**config.mk**
```make
export PLATFORM = asap7
export DESIGN_NAME = regfile_operand_stage
export DESIGN_NICKNAME = d
export VERILOG_FILES = /design/src/rtl/proc_pkg.sv /design/src/rtl/reg_bank.sv /design/src/rtl/regfile_operand_stage.sv
export SDC_FILE = /design/constraint.sdc
export NUM_CORES = 1
export LEC_CHECK = 0
export BUFFER_PORTS_ARGS = -buffer_cell BUFx2_ASAP7_75t_R
export CAP_MARGIN = 15
export CORE_MARGIN = 1
export CORE_UTILIZATION = 45
export CORNER = BC
export CTS_BUF_LIST = BUFx4_ASAP7_75t_R
export DETAILED_ROUTE_END_ITERATION = 16
export GPL_TIMING_DRIVEN = 0
export SLEW_MARGIN = 30
export SYNTH_ARGS = -nofsm -noshare
export SYNTH_HDL_FRONTEND = slang
export SYNTH_SLANG_ARGS = --single-unit
```
**constraint.sdc**
```tcl
# times in ps, capacitances in fF
create_clock -name clock -period 490 [get_ports clock]
set_input_delay 73.5 -clock clock [delete_from_list [all_inputs] [get_ports clock]]
set_output_delay 73.5 -clock clock [all_outputs]
set_load 5 [all_outputs]
```
**src/rtl/proc_pkg.sv**
```systemverilog
// Shared processor constants: datapath widths, register-bank geometry and ALU opcodes.
// Used by the operand stage and the ALU.
package proc_pkg;

  localparam int DATA_W = 16;
  localparam int NREGS  = 8;
  localparam int ADDR_W = 3;
  localparam int IMM_W  = 6;

  localparam logic [2:0] ALU_AND = 3'b000;
  localparam logic [2:0] ALU_OR  = 3'b001;
  localparam logic [2:0] ALU_ADD = 3'b010;
  localparam logic [2:0] ALU_SUB = 3'b110;
  localparam logic [2:0] ALU_SLT = 3'b111;

  function automatic logic [DATA_W-1:0] sext_imm(input logic [IMM_W-1:0] imm);
    return {{(DATA_W-IMM_W){imm[IMM_W-1]}}, imm};
  endfunction

endpackage

```
**src/rtl/reg_bank.sv**
```systemverilog
// Architectural register bank: one write port, two write-before-read read ports.
// R0 is hard zero; addresses beyond NREGS read zero and ignore writes.
module reg_bank
  import proc_pkg::*;
(
  input  logic              clock,
  input  logic              reset_n,
  input  logic              we,
  input  logic [ADDR_W-1:0] waddr,
  input  logic [DATA_W-1:0] wdata,
  input  logic [ADDR_W-1:0] raddr_a,
  input  logic [ADDR_W-1:0] raddr_b,
  output logic [DATA_W-1:0] rdata_a,
  output logic [DATA_W-1:0] rdata_b
);

  logic [DATA_W-1:0] bank [NREGS];

  function automatic logic in_range(input logic [ADDR_W-1:0] addr);
    return int'(addr) < NREGS;
  endfunction

  always_ff @(posedge clock or negedge reset_n) begin
    if (!reset_n) begin
      for (int i = 0; i < NREGS; i++) bank[i] <= '0;
    end else if (we && waddr != '0 && in_range(waddr)) begin
      bank[waddr] <= wdata;
    end
  end

  // Same-cycle write is forwarded so the operand register sees the new value.
  always_comb begin
    rdata_a = '0;
    if (raddr_a != '0 && in_range(raddr_a)) begin
      if (we && waddr == raddr_a) rdata_a = wdata;
      else                        rdata_a = bank[raddr_a];
    end
  end

  always_comb begin
    rdata_b = '0;
    if (raddr_b != '0 && in_range(raddr_b)) begin
      if (we && waddr == raddr_b) rdata_b = wdata;
      else                        rdata_b = bank[raddr_b];
    end
  end

endmodule

```
**src/rtl/regfile_operand_stage.sv**
```systemverilog
// Register-read / operand stage ahead of the ALU: bank read, immediate extension,
// operand select and the stall/flush operand register (one-cycle latency).
module regfile_operand_stage
  import proc_pkg::*;
(
  input  logic              clock,
  input  logic              reset_n,
  input  logic              validIn,
  input  logic [ADDR_W-1:0] rsAddr,
  input  logic [ADDR_W-1:0] rtAddr,
  input  logic [IMM_W-1:0]  imm,
  input  logic              aluSrc,
  input  logic [2:0]        aluCtrlIn,
  input  logic              stall,
  input  logic              flush,
  input  logic              regWrite,
  input  logic [ADDR_W-1:0] writeAddr,
  input  logic [DATA_W-1:0] writeData,
  output logic [DATA_W-1:0] input1,
  output logic [DATA_W-1:0] input2,
  output logic [2:0]        ALUControl,
  output logic [DATA_W-1:0] storeData,
  output logic              validOut
);

  logic [DATA_W-1:0] rs_val;
  logic [DATA_W-1:0] rt_val;
  logic [DATA_W-1:0] op_b;

  reg_bank u_bank (
    .clock   (clock),
    .reset_n (reset_n),
    .we      (regWrite),
    .waddr   (writeAddr),
    .wdata   (writeData),
    .raddr_a (rsAddr),
    .raddr_b (rtAddr),
    .rdata_a (rs_val),
    .rdata_b (rt_val)
  );

  assign op_b = aluSrc ? sext_imm(imm) : rt_val;

  // Flush outranks stall; a stalled stage never re-reads the bank.
  always_ff @(posedge clock or negedge reset_n) begin
    if (!reset_n) begin
      input1     <= '0;
      input2     <= '0;
      storeData  <= '0;
      ALUControl <= ALU_AND;
      validOut   <= 1'b0;
    end else if (flush) begin
      input1     <= '0;
      input2     <= '0;
      storeData  <= '0;
      ALUControl <= ALU_AND;
      validOut   <= 1'b0;
    end else if (!stall) begin
      input1     <= rs_val;
      input2     <= op_b;
      storeData  <= rt_val;
      ALUControl <= aluCtrlIn;
      validOut   <= validIn;
    end
  end

endmodule

```
**asap7_excerpts/config.mk**
```make
# From asap7/config.mk (excerpt)
# The design's config.mk overrides what is set with ?=.
export DONT_USE_CELLS          = *x1p*_ASAP7* *xp*_ASAP7*
export DONT_USE_CELLS          += SDF* ICG*
export PLACE_DENSITY ?= 0.60
export MIN_ROUTING_LAYER       ?= M2
export MIN_CLK_ROUTING_LAYER   ?= M4
export MAX_ROUTING_LAYER       ?= M7
```
**asap7_excerpts/tech.lef**
```lef
# From asap7/lef/asap7_tech_1x_201209.lef (excerpt)
LAYER M1
  TYPE ROUTING ;
  DIRECTION VERTICAL ;
  PITCH 0.036 ;
  WIDTH 0.018 ;
END M1
LAYER M2
  TYPE ROUTING ;
  DIRECTION HORIZONTAL ;
  WIDTH 0.018 ;
  PITCH 0.045 0.036 ;
END M2
LAYER M3
  TYPE ROUTING ;
  DIRECTION VERTICAL ;
  PITCH 0.036 ;
  WIDTH 0.018 ;
END M3
LAYER M4
  TYPE ROUTING ;
  DIRECTION HORIZONTAL ;
  PITCH 0.048 ;
  WIDTH 0.024 ;
END M4
LAYER M5
  TYPE ROUTING ;
  DIRECTION VERTICAL ;
  PITCH 0.048 ;
  WIDTH 0.024 ;
END M5
LAYER M6
  TYPE ROUTING ;
  DIRECTION HORIZONTAL ;
  PITCH 0.064 ;
  WIDTH 0.032 ;
END M6
LAYER M7
  TYPE ROUTING ;
  DIRECTION VERTICAL ;
  PITCH 0.064 ;
  WIDTH 0.032 ;
  TYPE ROUTING ;
  DIRECTION VERTICAL ;
END M7
# From asap7/lef/asap7sc7p5t_28_R_1x_220121a.lef (excerpt)
SITE asap7sc7p5t
  CLASS CORE ;
  SIZE 0.054 BY 0.270 ;
END asap7sc7p5t
```
**asap7_excerpts/setRC.tcl**
```tcl
# From asap7/setRC.tcl (excerpt)
# kohm/um and fF/um, for estimates until the routed wires are extracted.
set_layer_rc -layer M2 -resistance 4.62311E-02 -capacitance 1.84542E-01
set_layer_rc -layer M3 -resistance 3.63251E-02 -capacitance 1.53955E-01
set_layer_rc -layer M4 -resistance 2.03083E-02 -capacitance 1.89434E-01
set_layer_rc -layer M5 -resistance 1.93005E-02 -capacitance 1.71593E-01
set_layer_rc -layer M6 -resistance 1.18619E-02 -capacitance 1.76146E-01
set_layer_rc -layer M7 -resistance 1.25311E-02 -capacitance 1.47030E-01
set_wire_rc -signal -resistance 3.23151E-02 -capacitance 1.73323E-01
set_wire_rc -clock -resistance 5.13971E-02 -capacitance 1.44549E-01
```
**asap7_excerpts/cells.lib**
```liberty
/* Parts of the Liberty data used for synthesis and timing (excerpt, values as in the source). It
   holds, for a selection of cell families, the type with the most total area after synthesis of run
   1. It also covers part of the worst setup path after layout of run 1. Some of that path's arcs
   have their delay table, with only the index points near the path's slews and loads. Of an arc's
   conditions, only those that set its delay on the path are kept. Further tables are examples, with
   their first few index points only. Units and nominal conditions, the same in each file, are given
   once. Everything else is left out. */
/* asap7/lib/NLDM/asap7sc7p5t_AO_RVT_FF_nldm_211120.lib.gz */
library (asap7sc7p5t_AO_RVT_FF_nldm_211120) {
  delay_model : table_lookup;
  capacitive_load_unit (1,ff);
  leakage_power_unit : "1pW";
  time_unit : "1ps";
  voltage_unit : "1V";
  nom_temperature : 0;
  nom_voltage : 0.77;
  operating_conditions (PVT_0P77V_0C) {
    process : 1;
    temperature : 0;
    voltage : 0.77;
  }
  lu_table_template (delay_template_7x7_x1) {
    variable_1 : input_net_transition;
    variable_2 : total_output_net_capacitance;
  }
  power_lut_template (power_template_7x7_x1) {
    variable_1 : input_transition_time;
    variable_2 : total_output_net_capacitance;
  }
  cell (AO21x1_ASAP7_75t_R) {
    area : 0.08748;
    leakage_power () {
      value : 82.0151;
    }
    pin (Y) {
      direction : output;
      function : "(A1 * A2) + (B)";
      max_capacitance : 46.08;
      timing () {
        related_pin : "B";
        timing_sense : positive_unate;
        timing_type : combinational;
        when : "(!A1 * A2)";
        cell_rise (delay_template_7x7_x1) {
          index_1 ("20, 40");
          index_2 ("1.44, 2.88");
          values ( \
            "16.1035, 20.0729", \
            "18.9545, 22.9151" \
          );
        }
      }
      internal_power () {
        related_pin : "B";
        when : "(!A1 * !A2)";
        rise_power (power_template_7x7_x1) {
          index_1 ("5, 10");
          index_2 ("0.72, 1.44");
          values ( \
            "0.124563, 0.130423", \
            "0.118582, 0.123404" \
          );
        }
      }
    }
    pin (A1) {
      direction : input;
      capacitance : 0.620008;
    }
    pin (A2) {
      direction : input;
      capacitance : 0.634173;
    }
    pin (B) {
      direction : input;
      capacitance : 0.634463;
    }
  }
  cell (AO221x1_ASAP7_75t_R) {
    area : 0.1458;
    pin (Y) {
      direction : output;
      function : "(A1 * A2) + (B1 * B2) + (C)";
      max_capacitance : 46.08;
      timing () {
        related_pin : "B1";
        timing_sense : positive_unate;
        timing_type : combinational;
        when : "(A1 * !A2 * B2 * !C)";
        cell_rise (delay_template_7x7_x1) {
          index_1 ("5, 10, 20");
          index_2 ("0.72, 1.44, 2.88");
          values ( \
            "16.9394, 19.5447, 24.0049", \
            "18.2913, 20.8882, 25.3343", \
            "21.0983, 23.6875, 28.1323" \
          );
        }
      }
    }
    pin (A1) {
      direction : input;
      capacitance : 0.524398;
    }
    pin (A2) {
      direction : input;
      capacitance : 0.490212;
    }
    pin (B1) {
      direction : input;
      capacitance : 0.570435;
    }
    pin (B2) {
      direction : input;
      capacitance : 0.537586;
    }
    pin (C) {
      direction : input;
      capacitance : 0.534412;
    }
  }
}
/* asap7/lib/NLDM/asap7sc7p5t_INVBUF_RVT_FF_nldm_220122.lib.gz */
library (asap7sc7p5t_INVBUF_RVT_FF_nldm_211120) {
  lu_table_template (delay_template_7x7_x1) {
    variable_1 : input_net_transition;
    variable_2 : total_output_net_capacitance;
  }
  cell (BUFx2_ASAP7_75t_R) {
    area : 0.0729;
    pin (Y) {
      direction : output;
      function : "A";
      max_capacitance : 92.16;
      timing () {
        related_pin : "A";
        timing_sense : positive_unate;
        timing_type : combinational;
        cell_rise (delay_template_7x7_x1) {
          index_1 ("5, 10, 20, 40, 80");
          index_2 ("1.44, 2.88, 5.76, 11.52, 23.04");
          values ( \
            "12.833, 15.1458, 19.2469, 27.0069, 42.2618", \
            "14.375, 16.6819, 20.7855, 28.5441, 43.7948", \
            "17.1077, 19.4002, 23.4934, 31.2509, 46.5124", \
            "20.8177, 23.184, 27.2907, 35.1222, 50.3904", \
            "25.6039, 28.1015, 32.3042, 40.0777, 55.4388" \
          );
        }
      }
    }
    pin (A) {
      direction : input;
      capacitance : 0.577042;
    }
  }
}
/* asap7/lib/NLDM/asap7sc7p5t_SIMPLE_RVT_FF_nldm_211120.lib.gz */
library (asap7sc7p5t_SIMPLE_RVT_FF_nldm_250407) {
  lu_table_template (delay_template_7x7) {
    variable_1 : input_net_transition;
    variable_2 : total_output_net_capacitance;
  }
  cell (AND4x1_ASAP7_75t_R) {
    area : 0.10206;
    pin (Y) {
      direction : output;
      function : "(A * B * C * D)";
      max_capacitance : 46.08;
      timing () {
        related_pin : "C";
        timing_sense : positive_unate;
        timing_type : combinational;
        cell_rise (delay_template_7x7) {
          index_1 ("5, 10");
          index_2 ("2.88, 5.76, 11.52");
          values ( \
            "28.9572, 37.3467, 52.886", \
            "29.7015, 38.0986, 53.6316" \
          );
        }
      }
    }
    pin (A) {
      direction : input;
      capacitance : 0.65759;
    }
    pin (B) {
      direction : input;
      capacitance : 0.613859;
    }
    pin (C) {
      direction : input;
      capacitance : 0.612111;
    }
    pin (D) {
      direction : input;
      capacitance : 0.630056;
    }
  }
  cell (NAND2x1_ASAP7_75t_R) {
    area : 0.08748;
    cell_leakage_power : 73.0228;
    leakage_power () {
      value : 73.0228;
    }
    pin (Y) {
      direction : output;
      function : "(!A) + (!B)";
      max_capacitance : 46.08;
    }
    pin (A) {
      direction : input;
      capacitance : 1.07898;
    }
    pin (B) {
      direction : input;
      capacitance : 1.08055;
    }
  }
  cell (NOR2x1_ASAP7_75t_R) {
    area : 0.08748;
    cell_leakage_power : 45.8729;
    leakage_power () {
      value : 45.8729;
    }
    pin (Y) {
      direction : output;
      function : "(!A * !B)";
      max_capacitance : 46.08;
    }
    pin (A) {
      direction : input;
      capacitance : 1.08944;
    }
    pin (B) {
      direction : input;
      capacitance : 1.10419;
    }
  }
  cell (XNOR2x2_ASAP7_75t_R) {
    area : 0.16038;
    pin (Y) {
      direction : output;
      function : "(A * B) + (!A * !B)";
      max_capacitance : 92.16;
      timing () {
        related_pin : "A";
        timing_sense : non_unate;
        timing_type : combinational;
        cell_rise (delay_template_7x7) {
          index_1 ("20, 40, 80");
          index_2 ("1.44, 2.88");
          values ( \
            "23.9129, 26.1828", \
            "26.8231, 29.0927", \
            "31.0096, 33.2846" \
          );
        }
      }
    }
    pin (A) {
      direction : input;
      capacitance : 1.08224;
    }
    pin (B) {
      direction : input;
      capacitance : 1.01434;
    }
  }
}
/* asap7/lib/NLDM/asap7sc7p5t_SEQ_RVT_FF_nldm_220123.lib */
library (asap7sc7p5t_SEQ_RVT_FF_nldm_220123) {
  power_lut_template (passive_power_template_7x1) {
    variable_1 : input_transition_time;
  }
  cell (DFFASRHQNx1_ASAP7_75t_R) {
    area : 0.37908;
    leakage_power () {
      value : 190.671;
    }
    pin (QN) {
      direction : output;
      function : "IQN";
      max_capacitance : 46.08;
    }
    pin (CLK) {
      direction : input;
      capacitance : 0.503152;
      internal_power () {
        when : "(!D * !RESETN * !SETN * !QN)";
        rise_power (passive_power_template_7x1) {
          index_1 ("5, 10");
          values ( \
            "0.3345, 0.32966" \
          );
        }
      }
    }
    pin (D) {
      direction : input;
      capacitance : 0.623429;
    }
    pin (RESETN) {
      direction : input;
      capacitance : 0.802909;
    }
    pin (SETN) {
      direction : input;
      capacitance : 1.16446;
    }
    ff (IQN,IQNN) {
      clear : "!SETN";
      clocked_on : "CLK";
      next_state : "!D";
      preset : "!RESETN";
    }
  }
}
```
* Yosys cells after proc, flatten, opt, wreduce, memory -nomap -nowiden
Index checks and enable logic that the tools add are counted.
** Operators by class
- $lt $le $gt $ge :: 4
- Equality and inequality tests :: 3
- Mux-type cells :: 24
- Bitwise gates (word level) :: 3
- Reductions and logical operators :: 7
** Operators by type and width (number)
- $mux W16 :: 16
- $bwmux W128 :: 1
- $bmux W16 S3 :: 2
- $demux W16 S3 :: 1
- $ge A4 B4 Y1 const B :: 3
- $not A3 Y4 :: 3
- $reduce_bool A3 Y1 :: 3
- $eq A3 B3 Y1 :: 2
- $mux W3 :: 2
- $logic_and A1 B1 Y1 :: 4
- $lt A4 B1 Y1 const B :: 1
- $mux W1 :: 2
- $ne A2 B1 Y1 const B :: 1
** Storage, ports and cells
- Flip-flop bits (word level) :: 180
- Input port bits :: 41
- Output and inout port bits :: 52
- Logic and storage cells :: 54

* Depth between registers and ports, before layout
Gate-level depths: netlist of run 1.
- Depth after elaboration :: 9
- Depth in mapped cells :: 7
- Depth with buffers taken out :: 5

* Hierarchy
Synthesis of run 1 repeated with hierarchy kept, for this count alone.
** Second synthesis, totals
- Cell total of the unflattened synthesis :: 1109
- Area, all modules :: 148.599 um2
** By module, submodules not included
- reg_bank :: times used 1, cells an instance 820, area each 108.431 um2, seq. area each 42.457 um2
- regfile_operand_stage :: times used 1, cells an instance 289, area each 40.168 um2, seq. area each 19.712 um2

* Worst setup path after synthesis of run 1
Ideal clock, no wire load.
- Kind :: input port to flip-flop
- From :: input port writeAddr[0]
- To :: register input2[4]
- Library setup time :: 15.3 ps
- Arrival time :: 226.1 ps
- Required time :: 474.7 ps
- Setup slack :: 248.6 ps
- Stages on the path :: 7
- Buffers on the path :: 2
- Cell sequence :: BUFx4f -> XOR2x2 -> OR4x2 -> BUFx6f -> OR4x1 -> OA211x2 -> OAI22x1
** On the way
- Cells in the longest elaborated chain, start to end :: 7
** RTL lines
- from (decl) :: line regfile_operand_stage.sv:17 : input logic [ADDR_W-1:0] writeAddr,
- $eq A3 B3 Y1 :: line reg_bank.sv:43 : if (we && waddr == raddr_b) rdata_b = wdata;
- $logic_and A1 B1 Y1 :: line reg_bank.sv:43
- $mux W16 :: line reg_bank.sv:43
- $mux W16 :: line reg_bank.sv:42 : if (raddr_b != '0 && in_range(raddr_b)) begin
- $mux W16 :: line regfile_operand_stage.sv:42 : assign op_b = aluSrc ? sext_imm(imm) : rt_val;
- $mux W16 :: line regfile_operand_stage.sv:58 : end else if (!stall) begin
- $mux W16 :: line regfile_operand_stage.sv:52 : end else if (flush) begin
- to (signal assigned) :: line regfile_operand_stage.sv:60 : input2 <= op_b;
- to (decl) :: line regfile_operand_stage.sv:20 : output logic [DATA_W-1:0] input2,
No other way between the ends. The select of a mux whose other input is x is not followed.
A chain may end at the register's enable or synchronous reset.

* Worst setup path in the final report of run 1
- From :: input port rtAddr[2]
- To :: register input2[15]
** On the way
- Cells in the longest elaborated chain, start to end :: 9
- Elaborated cells between the ends (all ways) :: 12
- Classes of those cells :: eq/ne: 1; mux: 8; bitwise: 1; reduce/logical: 2
** RTL lines
- from (decl) :: line regfile_operand_stage.sv:10 : input logic [ADDR_W-1:0] rtAddr,
- $not A3 Y4 (implied by the code) :: line reg_bank.sv:44 : else rdata_b = bank[raddr_b];
- $bmux W16 S3 :: line reg_bank.sv:44
- $mux W16 (implied by the code) (2 in series) :: line reg_bank.sv:44
- $mux W16 :: line reg_bank.sv:43
- $mux W16 (*) :: line reg_bank.sv:42
- $mux W16 (*) :: line regfile_operand_stage.sv:42
- $mux W16 (*) :: line regfile_operand_stage.sv:58
- $mux W16 (*) :: line regfile_operand_stage.sv:52
Every way passes the cells marked *; elsewhere a longest branch is shown, timed or not. The select of a mux whose other input is x is not followed.

* Use of the excerpt's cells after synthesis of run 1
** Cells by type
- DFFASRHQNx1 :: number 164, area 62.169 um2
- AO21x1 :: number 131, area 11.460 um2
- NOR2x1 :: number 109, area 9.535 um2
- NAND2x1 :: number 100, area 8.748 um2
- BUFx2 :: number 88, area 6.415 um2
- AO221x1 :: number 34, area 4.957 um2
- XNOR2x2 :: number 6, area 0.962 um2
- AND4x1 :: number 8, area 0.816 um2
- types not in the excerpt (23) :: number 418, area 38.141 um2
- all cells :: number 1058, area 143.205 um2

* Cell delays on the worst setup path of the routed design of run 1
Extracted parasitics: loads include the wires, and delays are computed at the effective capacitance, not at the whole load.
** Launch
- Kind :: input port to flip-flop
- Arrival at the input port :: 73.5 ps
** Arcs
- BUFx2 :: timing arc A -> Y, edges rise -> rise, input wire delay 0.0 ps, input transition 0.1 ps, output load 2.02 fF, cell delay 12.1 ps
- BUFx2 :: timing arc A -> Y, edges rise -> rise, input wire delay 0.5 ps, input transition 9.6 ps, output load 11.90 fF, cell delay 28.3 ps
- XNOR2x2 :: timing arc A -> Y, edges rise -> rise, input wire delay 0.7 ps, input transition 40.1 ps, output load 0.66 fF, cell delay 25.6 ps
- AND4x1 :: timing arc C -> Y, edges rise -> rise, input wire delay 0.0 ps, input transition 7.1 ps, output load 7.97 fF, cell delay 42.3 ps
- BUFx2 :: timing arc A -> Y, edges rise -> rise, input wire delay 2.6 ps, input transition 56.1 ps, output load 9.29 fF, cell delay 33.7 ps
- AO21x1 :: timing arc B -> Y, edges rise -> rise, input wire delay 1.0 ps, input transition 32.7 ps, output load 2.37 fF, cell delay 20.3 ps
- AO221x1 :: timing arc B1 -> Y, edges rise -> rise, input wire delay 0.6 ps, input transition 17.8 ps, output load 0.68 fF, cell delay 20.3 ps
** At the end point
- Arrival time :: 261.5 ps
- Required time :: 532.6 ps
- Setup slack :: 271.1 ps

==> results of run 1 <==
[layer usage]
layer,vias to the layer above,GRT usage,share of wire
M3,891,0.256,0.49
M2,6361,0.300,0.36
M6,0,0,0
M1,3933,-,-
M5,0,0.0293,0.024
M4,97,0.0440,0.12
M7,-,0,0
[Yosys cell counts, drive strengths merged]
| cell type | count | area (um2) |
|---|---|---|
| NAND2 | 100 | 8.75 |
| AO21 | 131 | 11.5 |
| AO221 | 34 | 4.96 |
| OR3 | 34 | 2.97 |
| AO211 | 3 | 0.700 |
| OA31 | 8 | 1.75 |
| AND4 | 8 | 0.816 |
| AO31 | 11 | 2.57 |
| AND2 | 33 | 2.89 |
| NOR2 | 109 | 9.54 |
| BUF | 96 | 7.35 |
| OA21 | 28 | 2.86 |
| DFFASRHQN | 164 | 62.2 |
| OR2 | 11 | 0.962 |
| XNOR2 | 6 | 0.962 |
| AO22 | 7 | 0.919 |
| TIEHI | 1 | 0.0437 |
| OAI22 | 1 | 0.146 |
| OA211 | 72 | 8.40 |
| INV | 139 | 6.08 |
| OR4 | 3 | 0.321 |
| AND3 | 16 | 1.40 |
| AO32 | 37 | 4.32 |
| XOR2 | 3 | 0.496 |
| NAND3 | 1 | 0.160 |
| OAI21 | 2 | 0.233 |
[power by group through the flow]
| stage | clock network (mW) | logic (mW) | registers (mW) |
|---|---|---|---|
| 5_1_grt | 0.307 | 0.483 | 0.603 |
| 2_1_floorplan | 0 | 0.380 | 0.600 |
| 4_1_cts | 0.292 | 0.462 | 0.598 |
| 6_report | 0.291 | 0.464 | 0.598 |
| 3_3_place_gp | 0 | 0.455 | 0.613 |
| 3_5_place_dp | 0 | 0.461 | 0.609 |
[worst max-delay path by stage]
stage / start / end / depth (start not counted)
4_1_cts: rtAddr[2] / input2[15] / 7
5_1_grt: rtAddr[2] / storeData[15] / 7
2_1_floorplan: writeAddr[0] / input2[4] / 7
6_report: rtAddr[2] / input2[15] / 7
3_3_place_gp: reset_n / u_bank.bank[90] / 1
3_5_place_dp: rtAddr[2] / storeData[15] / 7
[through the flow]
stage                     power (mW)  hold WS (ps)
after floorplan                0.980          37.3
after global placement          1.07          38.9
after detailed placement        1.07          39.6
after CTS                       1.35          21.5
after global routing            1.39          19.5
final                           1.35          19.6
[worst max-delay path: stages]
cell and delay (ps):
BUFx2 12, BUFx2 28, XNOR2x2 26, AND4x1 42, BUFx2 34, AO21x1 20, AO221x1 20
[cell families (layout without fill, tap and decap cells)]
kind of cell / after synthesis / count (layout)
AO/OA/AOI/OAI: 334 / 334
XOR/XNOR: 9 / 9
buffers and inverters: 235 / 334
flip-flops: 164 / 164
other: 1 / 164
AND/OR/NAND/NOR: 315 / 315
[state kept, by name, indices dropped and copies added, names as in the netlist]
name,flops
ALUControl,3
validOut,1
input1,16
u_bank.bank,112
input2,16
storeData,16
[cell type report]
class,instances,area (um2)
Buffer,96,7.35
Clock buffer,20,2.04
Clock inverter,11,0.787
Fill cell,1799,149
Inverter,139,6.08
Multi-Input combinational cell,658,67.6
Sequential cell,164,62.2
Tap cell,130,3.79
Tie cell,164,7.17
Timing Repair Buffer,68,5.50
==> flow_metrics.env, run 1 <==
export IMPL_p_leak_nw=75.7
export IMPL_clk_latency_ps=59
export IMPL_wl_per_cell_um=2.85
export IMPL_worstPathRequired_ps=533
export IMPL_clockPowerShare=0.215
export IMPL_grt_pass1_wl_um=5990
export IMPL_hold_path_class="in2async"
export IMPL_final_nets=1349
export IMPL_synth_xor_area_frac=0.0102
export IMPL_period_minus_slack_ps=219
export IMPL_die_x_um=19.8
export IMPL_routed_wl_um=4140
export IMPL_synth_comb_area_leader="compound AO/OA/AOI/OAI gates"
export IMPL_dieArea_um2=394
export IMPL_clock_skew_ps=4.73
export IMPL_worstReg2RegStart="u_bank.bank[70]"
export IMPL_clockRootBuffer="BUFx4"
export IMPL_slew_viol_final=0
export IMPL_syn_avg_cell_area_um2=0.135
export IMPL_start_util=0.459
export IMPL_wl_m4_um=515
export IMPL_drc_errors=0
export IMPL_numPortBuffers=66
export IMPL_cts_resized=0
export IMPL_drtAntennaViolNets=0
export IMPL_core_area_um2=312
export IMPL_status="finished, final reports clean"
export IMPL_ys_seq_area_frac=0.434
export IMPL_grt_pass1_vias=9651
export IMPL_final_cell_area_um2=162
export IMPL_r2r_end="input2[6]"
export IMPL_dp_hpwl_um=3090
export IMPL_m3RoutedLength_um=2010
export IMPL_grt_max_degree=67
export IMPL_p_sw_mw=0.502
export IMPL_p_int_mw=0.852
export IMPL_synth_compound_gate_area_share=0.267
export IMPL_cp_start_kind="input port"
export IMPL_pwr_share_comb=0.343
export IMPL_wl_m2_um=1510
export IMPL_synthAdderAreaFrac=0
export IMPL_place_area_um2=160
export IMPL_ctsHoldBuffers=0
export IMPL_synthSimpleGateAreaFrac=0.194
export IMPL_end_kind="register"
export IMPL_clkTransAtPathRegs_ps=19
export IMPL_grt_use_total=0.129
export IMPL_cap_viol_max_count=0
export IMPL_firstDrtPassIters=4
export IMPL_clock_fmax_ghz=4.57
export IMPL_cp_arrival_ps=261
export IMPL_insertedDiodeCount=0
export IMPL_yosysWarnings=1
export IMPL_pre_cts_ws_ps=214
export IMPL_rows=65
export IMPL_rsz0062_at_grt="no"
export IMPL_cts_tree="done"
export IMPL_fin_tns_setup_ps=0
export IMPL_num_vias=11300
export IMPL_cts_sinks=164
export IMPL_routabilityCongestion=0.621
export IMPL_dpl_cell_count=1419
export IMPL_setup_slack_ps=271
export IMPL_peakVddDrop_v=0.00215
export IMPL_ys_ff_latch=164
export IMPL_synthToLayoutAreaGrowth_pct=13.4
export IMPL_worst_pin_slew_ps=107
export IMPL_final_hold_violation_count=0
export IMPL_die_h_um=19.8
export IMPL_powerDensity_mw_per_mm2=8340
export IMPL_numCtsBuffers=17
export IMPL_netlist_area_um2=143
export IMPL_p_seq_frac=0.442
export IMPL_crit_type="in2reg"
export IMPL_final_util=0.521
export IMPL_ctsLongestPathBuffers=2
export IMPL_reg2regPathDepth=5
export IMPL_vias_per_cell=7.78
export IMPL_finalNonFillerCells=1450
export IMPL_reg2reg_slack_ps=321
export IMPL_io_pins=93
export IMPL_grt_ovfl_total=0
export IMPL_slew_headroom=0.664
export IMPL_mostFrequentLayoutCells="DFFASRHQNx1 (164), TIEHIx1 (164), BUFx2 (153)"
export IMPL_synth_distinct_cells=31
export IMPL_drtIter0Drc=354
export IMPL_postCtsSetupBuffers=0
export IMPL_setup_violations=0
export IMPL_min_period_over_period=0.447
export IMPL_drive_above_1_share=0.280
export IMPL_htree_levels=4
export IMPL_cp_max_fo=10
export IMPL_netlist_instances=1058
export IMPL_power_switching_share=0.370
(Power assumes the default switching activity.)
==> inputs of run 2 (changes only) <==
Clock period 490 ps to 230 ps, I/O delays scaled along.
==> flow_metrics.env, run 2 (synthesized netlist as in run 1, its figures left out) <==
export IMPL_status="finished, final reports clean"
export IMPL_final_hold_violation_count=0
export IMPL_p_leak_nw=76.7
export IMPL_htree_levels=4
export IMPL_groute_layer_m3_usage=0.258
export IMPL_clk_latency_ps=59
export IMPL_slew_viol_final=0
export IMPL_drtIter0Drc=368
export IMPL_clock_fmax_ghz=5.52
export IMPL_crit_type="in2reg"
export IMPL_ctsLongestPathBuffers=2
export IMPL_pre_cts_ws_ps=-6.52
export IMPL_multi_input_area_um2=67.6
export IMPL_reg2regPathDepth=5
export IMPL_worstReg2RegStart="u_bank.bank[70]"
export IMPL_worstPathRequired_ps=273
export IMPL_reg2reg_slack_ps=60
export IMPL_mostFrequentLayoutCells="BUFx2 (175), DFFASRHQNx1 (164), TIEHIx1 (164)"
export IMPL_clock_skew_ps=4.84
export IMPL_grt_pass1_wl_um=6020
export IMPL_slew_headroom=0.656
export IMPL_insertedDiodeCount=0
export IMPL_routed_wl_um=4160
export IMPL_min_period_over_period=0.788
export IMPL_start_util=0.459
export IMPL_numCtsBuffers=17
export IMPL_grt_max_degree=67
export IMPL_fin_tns_setup_ps=0
export IMPL_synthToLayoutAreaGrowth_pct=14.6
export IMPL_cts_sinks=164
export IMPL_m2_usage=0.302
export IMPL_pwr_share_comb=0.345
export IMPL_grtUsagem4=0.0438
export IMPL_clockRootBuffer="BUFx4"
export IMPL_num_vias=11300
export IMPL_drive_above_1_share=0.292
export IMPL_dpl_cell_count=1419
export IMPL_p_int_mw=1.82
export IMPL_grt_ovfl_total=0
export IMPL_rsz0062_at_grt="no"
export IMPL_numPortBuffers=66
export IMPL_min_delay_start="writeData[13]"
export IMPL_final_nets=1371
export IMPL_grt_pass1_vias=9723
export IMPL_hold_path_class="in2reg"
export IMPL_place_area_um2=160
export IMPL_p_sw_mw=1.07
export IMPL_powerDensity_mw_per_mm2=17600
export IMPL_period_minus_slack_ps=181
export IMPL_dp_hpwl_um=3090
export IMPL_timing_hold_ws_ps=3.00
export IMPL_clockPowerShare=0.215
export IMPL_largest_reg_flops=112
export IMPL_end_kind="register"
export IMPL_cap_viol_max_count=0
export IMPL_wl_per_cell_um=2.82
export IMPL_vias_per_cell=7.68
export IMPL_busiest_layer="M2"
export IMPL_finalNonFillerCells=1472
export IMPL_routabilityCongestion=0.621
export IMPL_top_register="u_bank.bank"
export IMPL_peakVddDrop_v=0.00461
export IMPL_io_pins=93
export IMPL_clkTransAtPathRegs_ps=20
export IMPL_rows=65
export IMPL_dieArea_um2=394
export IMPL_n_fill_cell=1804
export IMPL_die_h_um=19.8
export IMPL_firstDrtPassIters=4
export IMPL_drtAntennaViolNets=0
export IMPL_drc_errors=0
export IMPL_core_area_um2=312
export IMPL_cp_arrival_ps=224
export IMPL_postCtsSetupBuffers=0
export IMPL_final_common_cell="BUFx2"
export IMPL_hold_end="u_bank.bank[77]"
export IMPL_r2r_end="input2[6]"
export IMPL_worst_pin_slew_ps=110
export IMPL_power_switching_share=0.370
export IMPL_holdPathStages=2
export IMPL_setup_violations=0
export IMPL_cp_start_kind="input port"
export IMPL_seqCellArea_um2=62.2
export IMPL_p_seq_frac=0.441
export IMPL_cp_max_fo=10
export IMPL_cts_tree="done"
export IMPL_total_power_mw=2.89
export IMPL_grt_use_total=0.129
export IMPL_final_cell_area_um2=164
export IMPL_die_x_um=19.8
export IMPL_final_util=0.526
export IMPL_setup_slack_ps=48.7
[run 2: cell count changes in the layout (fill, tap and decap cells not counted), sizes merged]
cell  previous run  this run
BUF            184       206
[run 2: how the worst max path moves through the flow]
stage	start	endpoint	slack, ps	depth (start not counted)
6_report	rtAddr[2]	storeData[15]	49	7
5_1_grt	rtAddr[2]	storeData[15]	50	7
4_1_cts	rtAddr[2]	input2[15]	54	7
3_5_place_dp	rtAddr[2]	storeData[15]	-7	7
3_3_place_gp	reset_n	u_bank.bank[90]	-21	1
2_1_floorplan	writeAddr[0]	input2[4]	28	7
[run 2: worst max-delay path: stages]
cell,delay (ps)
BUFx2,12
BUFx2,28
XNOR2x2,26
AND4x1,43
BUFx2,34
AO21x1,20
AO32x1,20
[run 2: what timing repair did]
action                                 4_1_cts  5_1_grt
hold buffers                                15        7
gates resized for setup                      0        0
endpoints found under the hold margin       68       20
[run 2: power by group through the flow]
stage	clock [mW]	combinational, mW	sequential, mW
after floorplan	0	0.810	1.28
after global placement	0	0.970	1.31
after detailed placement	0	0.981	1.30
after CTS	0.623	0.990	1.27
after global routing	0.654	1.04	1.29
final	0.621	0.997	1.27
[run 2: per-layer routing]
| metal | wire length [um] | vias to the layer above |
|---|---|---|
| M1 | - | 3977 |
| M4 | 501 | 95 |
| M2 | 1520 | 6377 |
| M5 | 99 | 4 |
| M7 | 0 | - |
| M3 | 2030 | 849 |
| M6 | 7 | 0 |
[run 2: final cells by class]
class / instances / area share
multi-input combinational: 658 / 0.412
buffer: 96 / 0.0448
inverter: 139 / 0.0371
tap: 130 / 0.0231
tie: 164 / 0.0437
clock inverter: 11 / 0.00480
timing repair buffer: 90 / 0.0433
clock buffer: 20 / 0.0124
sequential: 164 / 0.379
==> inputs of run 3 (changes only) <==
Clock period 230 ps to 170 ps, I/O delays scaled along.
==> flow_metrics.env, run 3 (synthesized netlist as in run 1, its figures left out) <==
export IMPL_synthToLayoutAreaGrowth_pct=16.7
export IMPL_clockRootBuffer="BUFx4"
export IMPL_ctsLongestPathBuffers=2
export IMPL_grt_ovfl_total=0
export IMPL_clk_latency_ps=59
export IMPL_cp_arrival_ps=221
export IMPL_min_delay_start="writeData[7]"
export IMPL_peakVddDrop_v=0.00661
export IMPL_multi_input_area_um2=67.8
export IMPL_worst_pin_slew_ps=121
export IMPL_clock_fmax_ghz=5.96
export IMPL_drtIter0Drc=270
export IMPL_slew_viol_final=0
export IMPL_dp_hpwl_um=3110
export IMPL_cts_sinks=164
export IMPL_final_hold_violation_count=0
export IMPL_die_h_um=19.8
export IMPL_critPathLaunch="u_bank.bank[11]"
export IMPL_drtAntennaViolNets=0
export IMPL_mostFrequentLayoutCells="BUFx2 (185), DFFASRHQNx1 (164), TIEHIx1 (164)"
export IMPL_dieArea_um2=394
export IMPL_cp_max_fo=3
export IMPL_seqCellArea_um2=62.2
export IMPL_powerDensity_mw_per_mm2=23500
export IMPL_hold_path_class="in2reg"
export IMPL_drc_errors=0
export IMPL_cp_start_kind="register"
export IMPL_core_area_um2=312
export IMPL_cts_resized=0
export IMPL_status="finished, final reports clean"
export IMPL_grt_use_total=0.128
export IMPL_final_common_cell="BUFx2"
export IMPL_numPortBuffers=66
export IMPL_io_pins=93
export IMPL_p_leak_nw=79.7
export IMPL_htree_levels=4
export IMPL_grt_max_degree=52
export IMPL_cap_viol_max_count=0
export IMPL_total_power_mw=3.92
export IMPL_end_kind="register"
export IMPL_insertedDiodeCount=0
export IMPL_clkTransAtPathRegs_ps=20
export IMPL_cts_tree="done"
export IMPL_rows=65
export IMPL_numCtsBuffers=17
export IMPL_start_util=0.459
export IMPL_rsz0062_at_grt="no"
export IMPL_top_register="u_bank.bank"
export IMPL_slew_headroom=0.622
export IMPL_clock_skew_ps=4.86
export IMPL_routabilityCongestion=0.619
export IMPL_firstDrtPassIters=4
export IMPL_worstReg2RegStart="u_bank.bank[11]"
export IMPL_setup_violations=0
export IMPL_num_vias=11400
export IMPL_crit_type="reg2reg"
export IMPL_grt_pass1_vias=9722
export IMPL_min_period_over_period=0.988
export IMPL_routed_wl_um=4140
export IMPL_period_minus_slack_ps=168
export IMPL_largest_reg_flops=112
export IMPL_worstPathRequired_ps=223
export IMPL_n_fill_cell=1795
export IMPL_final_util=0.536
export IMPL_final_nets=1392
export IMPL_wl_per_cell_um=2.78
export IMPL_die_x_um=19.8
export IMPL_drive_above_1_share=0.305
export IMPL_grt_pass1_wl_um=6000
export IMPL_vias_per_cell=7.65
[run 3: changes by cell type in the layout (fill, tap and decap cells not counted), moves of 4 or more]
| cell | change |
|---|---|
| BUFx2 | +10 |
| BUFx12f | +5 |
| AND2x2 | -4 |
| AND2x4 | +4 |
| BUFx3 | +4 |
[run 3: repair_timing]
| item | 4_1_cts | 5_1_grt |
|---|---|---|
| pin swaps | 2 | 0 |
| endpoints found under the setup margin | 1 | 3 |
| hold buffers | 34 | 3 |
| endpoints found under the hold margin | 165 | 4 |
| setup buffers | 0 | 5 |
[run 3: final cells by class]
type                            instances  share of cell area
Multi-Input combinational cell        658               0.406
Sequential cell                       164               0.372
Timing Repair Buffer                  111              0.0536
Buffer                                 96              0.0502
Tie cell                              164              0.0429
Inverter                              139              0.0364
Tap cell                              130              0.0227
Clock buffer                           18              0.0110
Clock inverter                         12             0.00506
[run 3: worst max-delay path: stages, from the launching register on]
cell and delay, ps:
DFFASRHQNx1 53, NAND2x1 8, OA211x2 28, OR3x1 23, AO22x1 25, AO32x1 25
[run 3: report_power, final]
part           internal, mW  switching (mW)  total, mW
logic                 0.697           0.692       1.39
registers              1.49           0.236       1.72
clock network         0.283           0.526      0.809
total                  2.47            1.45       3.92
[run 3: routing by layer]
layer,vias to the layer above,wire (um),track usage
M4,69,409,0.0275
M6,0,0,0
M7,-,0,0
M5,0,81,0.0236
M3,824,2010,0.260
M1,4019,-,-
M2,6496,1640,0.316
[run 3: final timing paths]
kind / end / slack, ps / cells after the start
min reg2reg: input2[4] / 39 / 1
max: storeData[11] / 2 / 5
max in group asynchronous: u_bank.bank[67] / 75 / 6
max reg2reg: storeData[11] / 2 / 5
min: u_bank.bank[103] / 5 / 3
min in group asynchronous: u_bank.bank[38] / 12 / 5
[run 3: through the flow]
step	TNS [ps]	setup WS [ps]	area, um2	instances	hold WS, ps
after floorplan	-35.6	-14.9	152	1221	8.60
after global placement	-11890	-76.4	160	1417	38.8
after detailed placement	-1649	-45.9	161	1420	33.2
after CTS	0	0.741	166	1484	0.344
after global routing	0	0.200	167	1492	0.624
final	0	2.12	167	1492	5.16
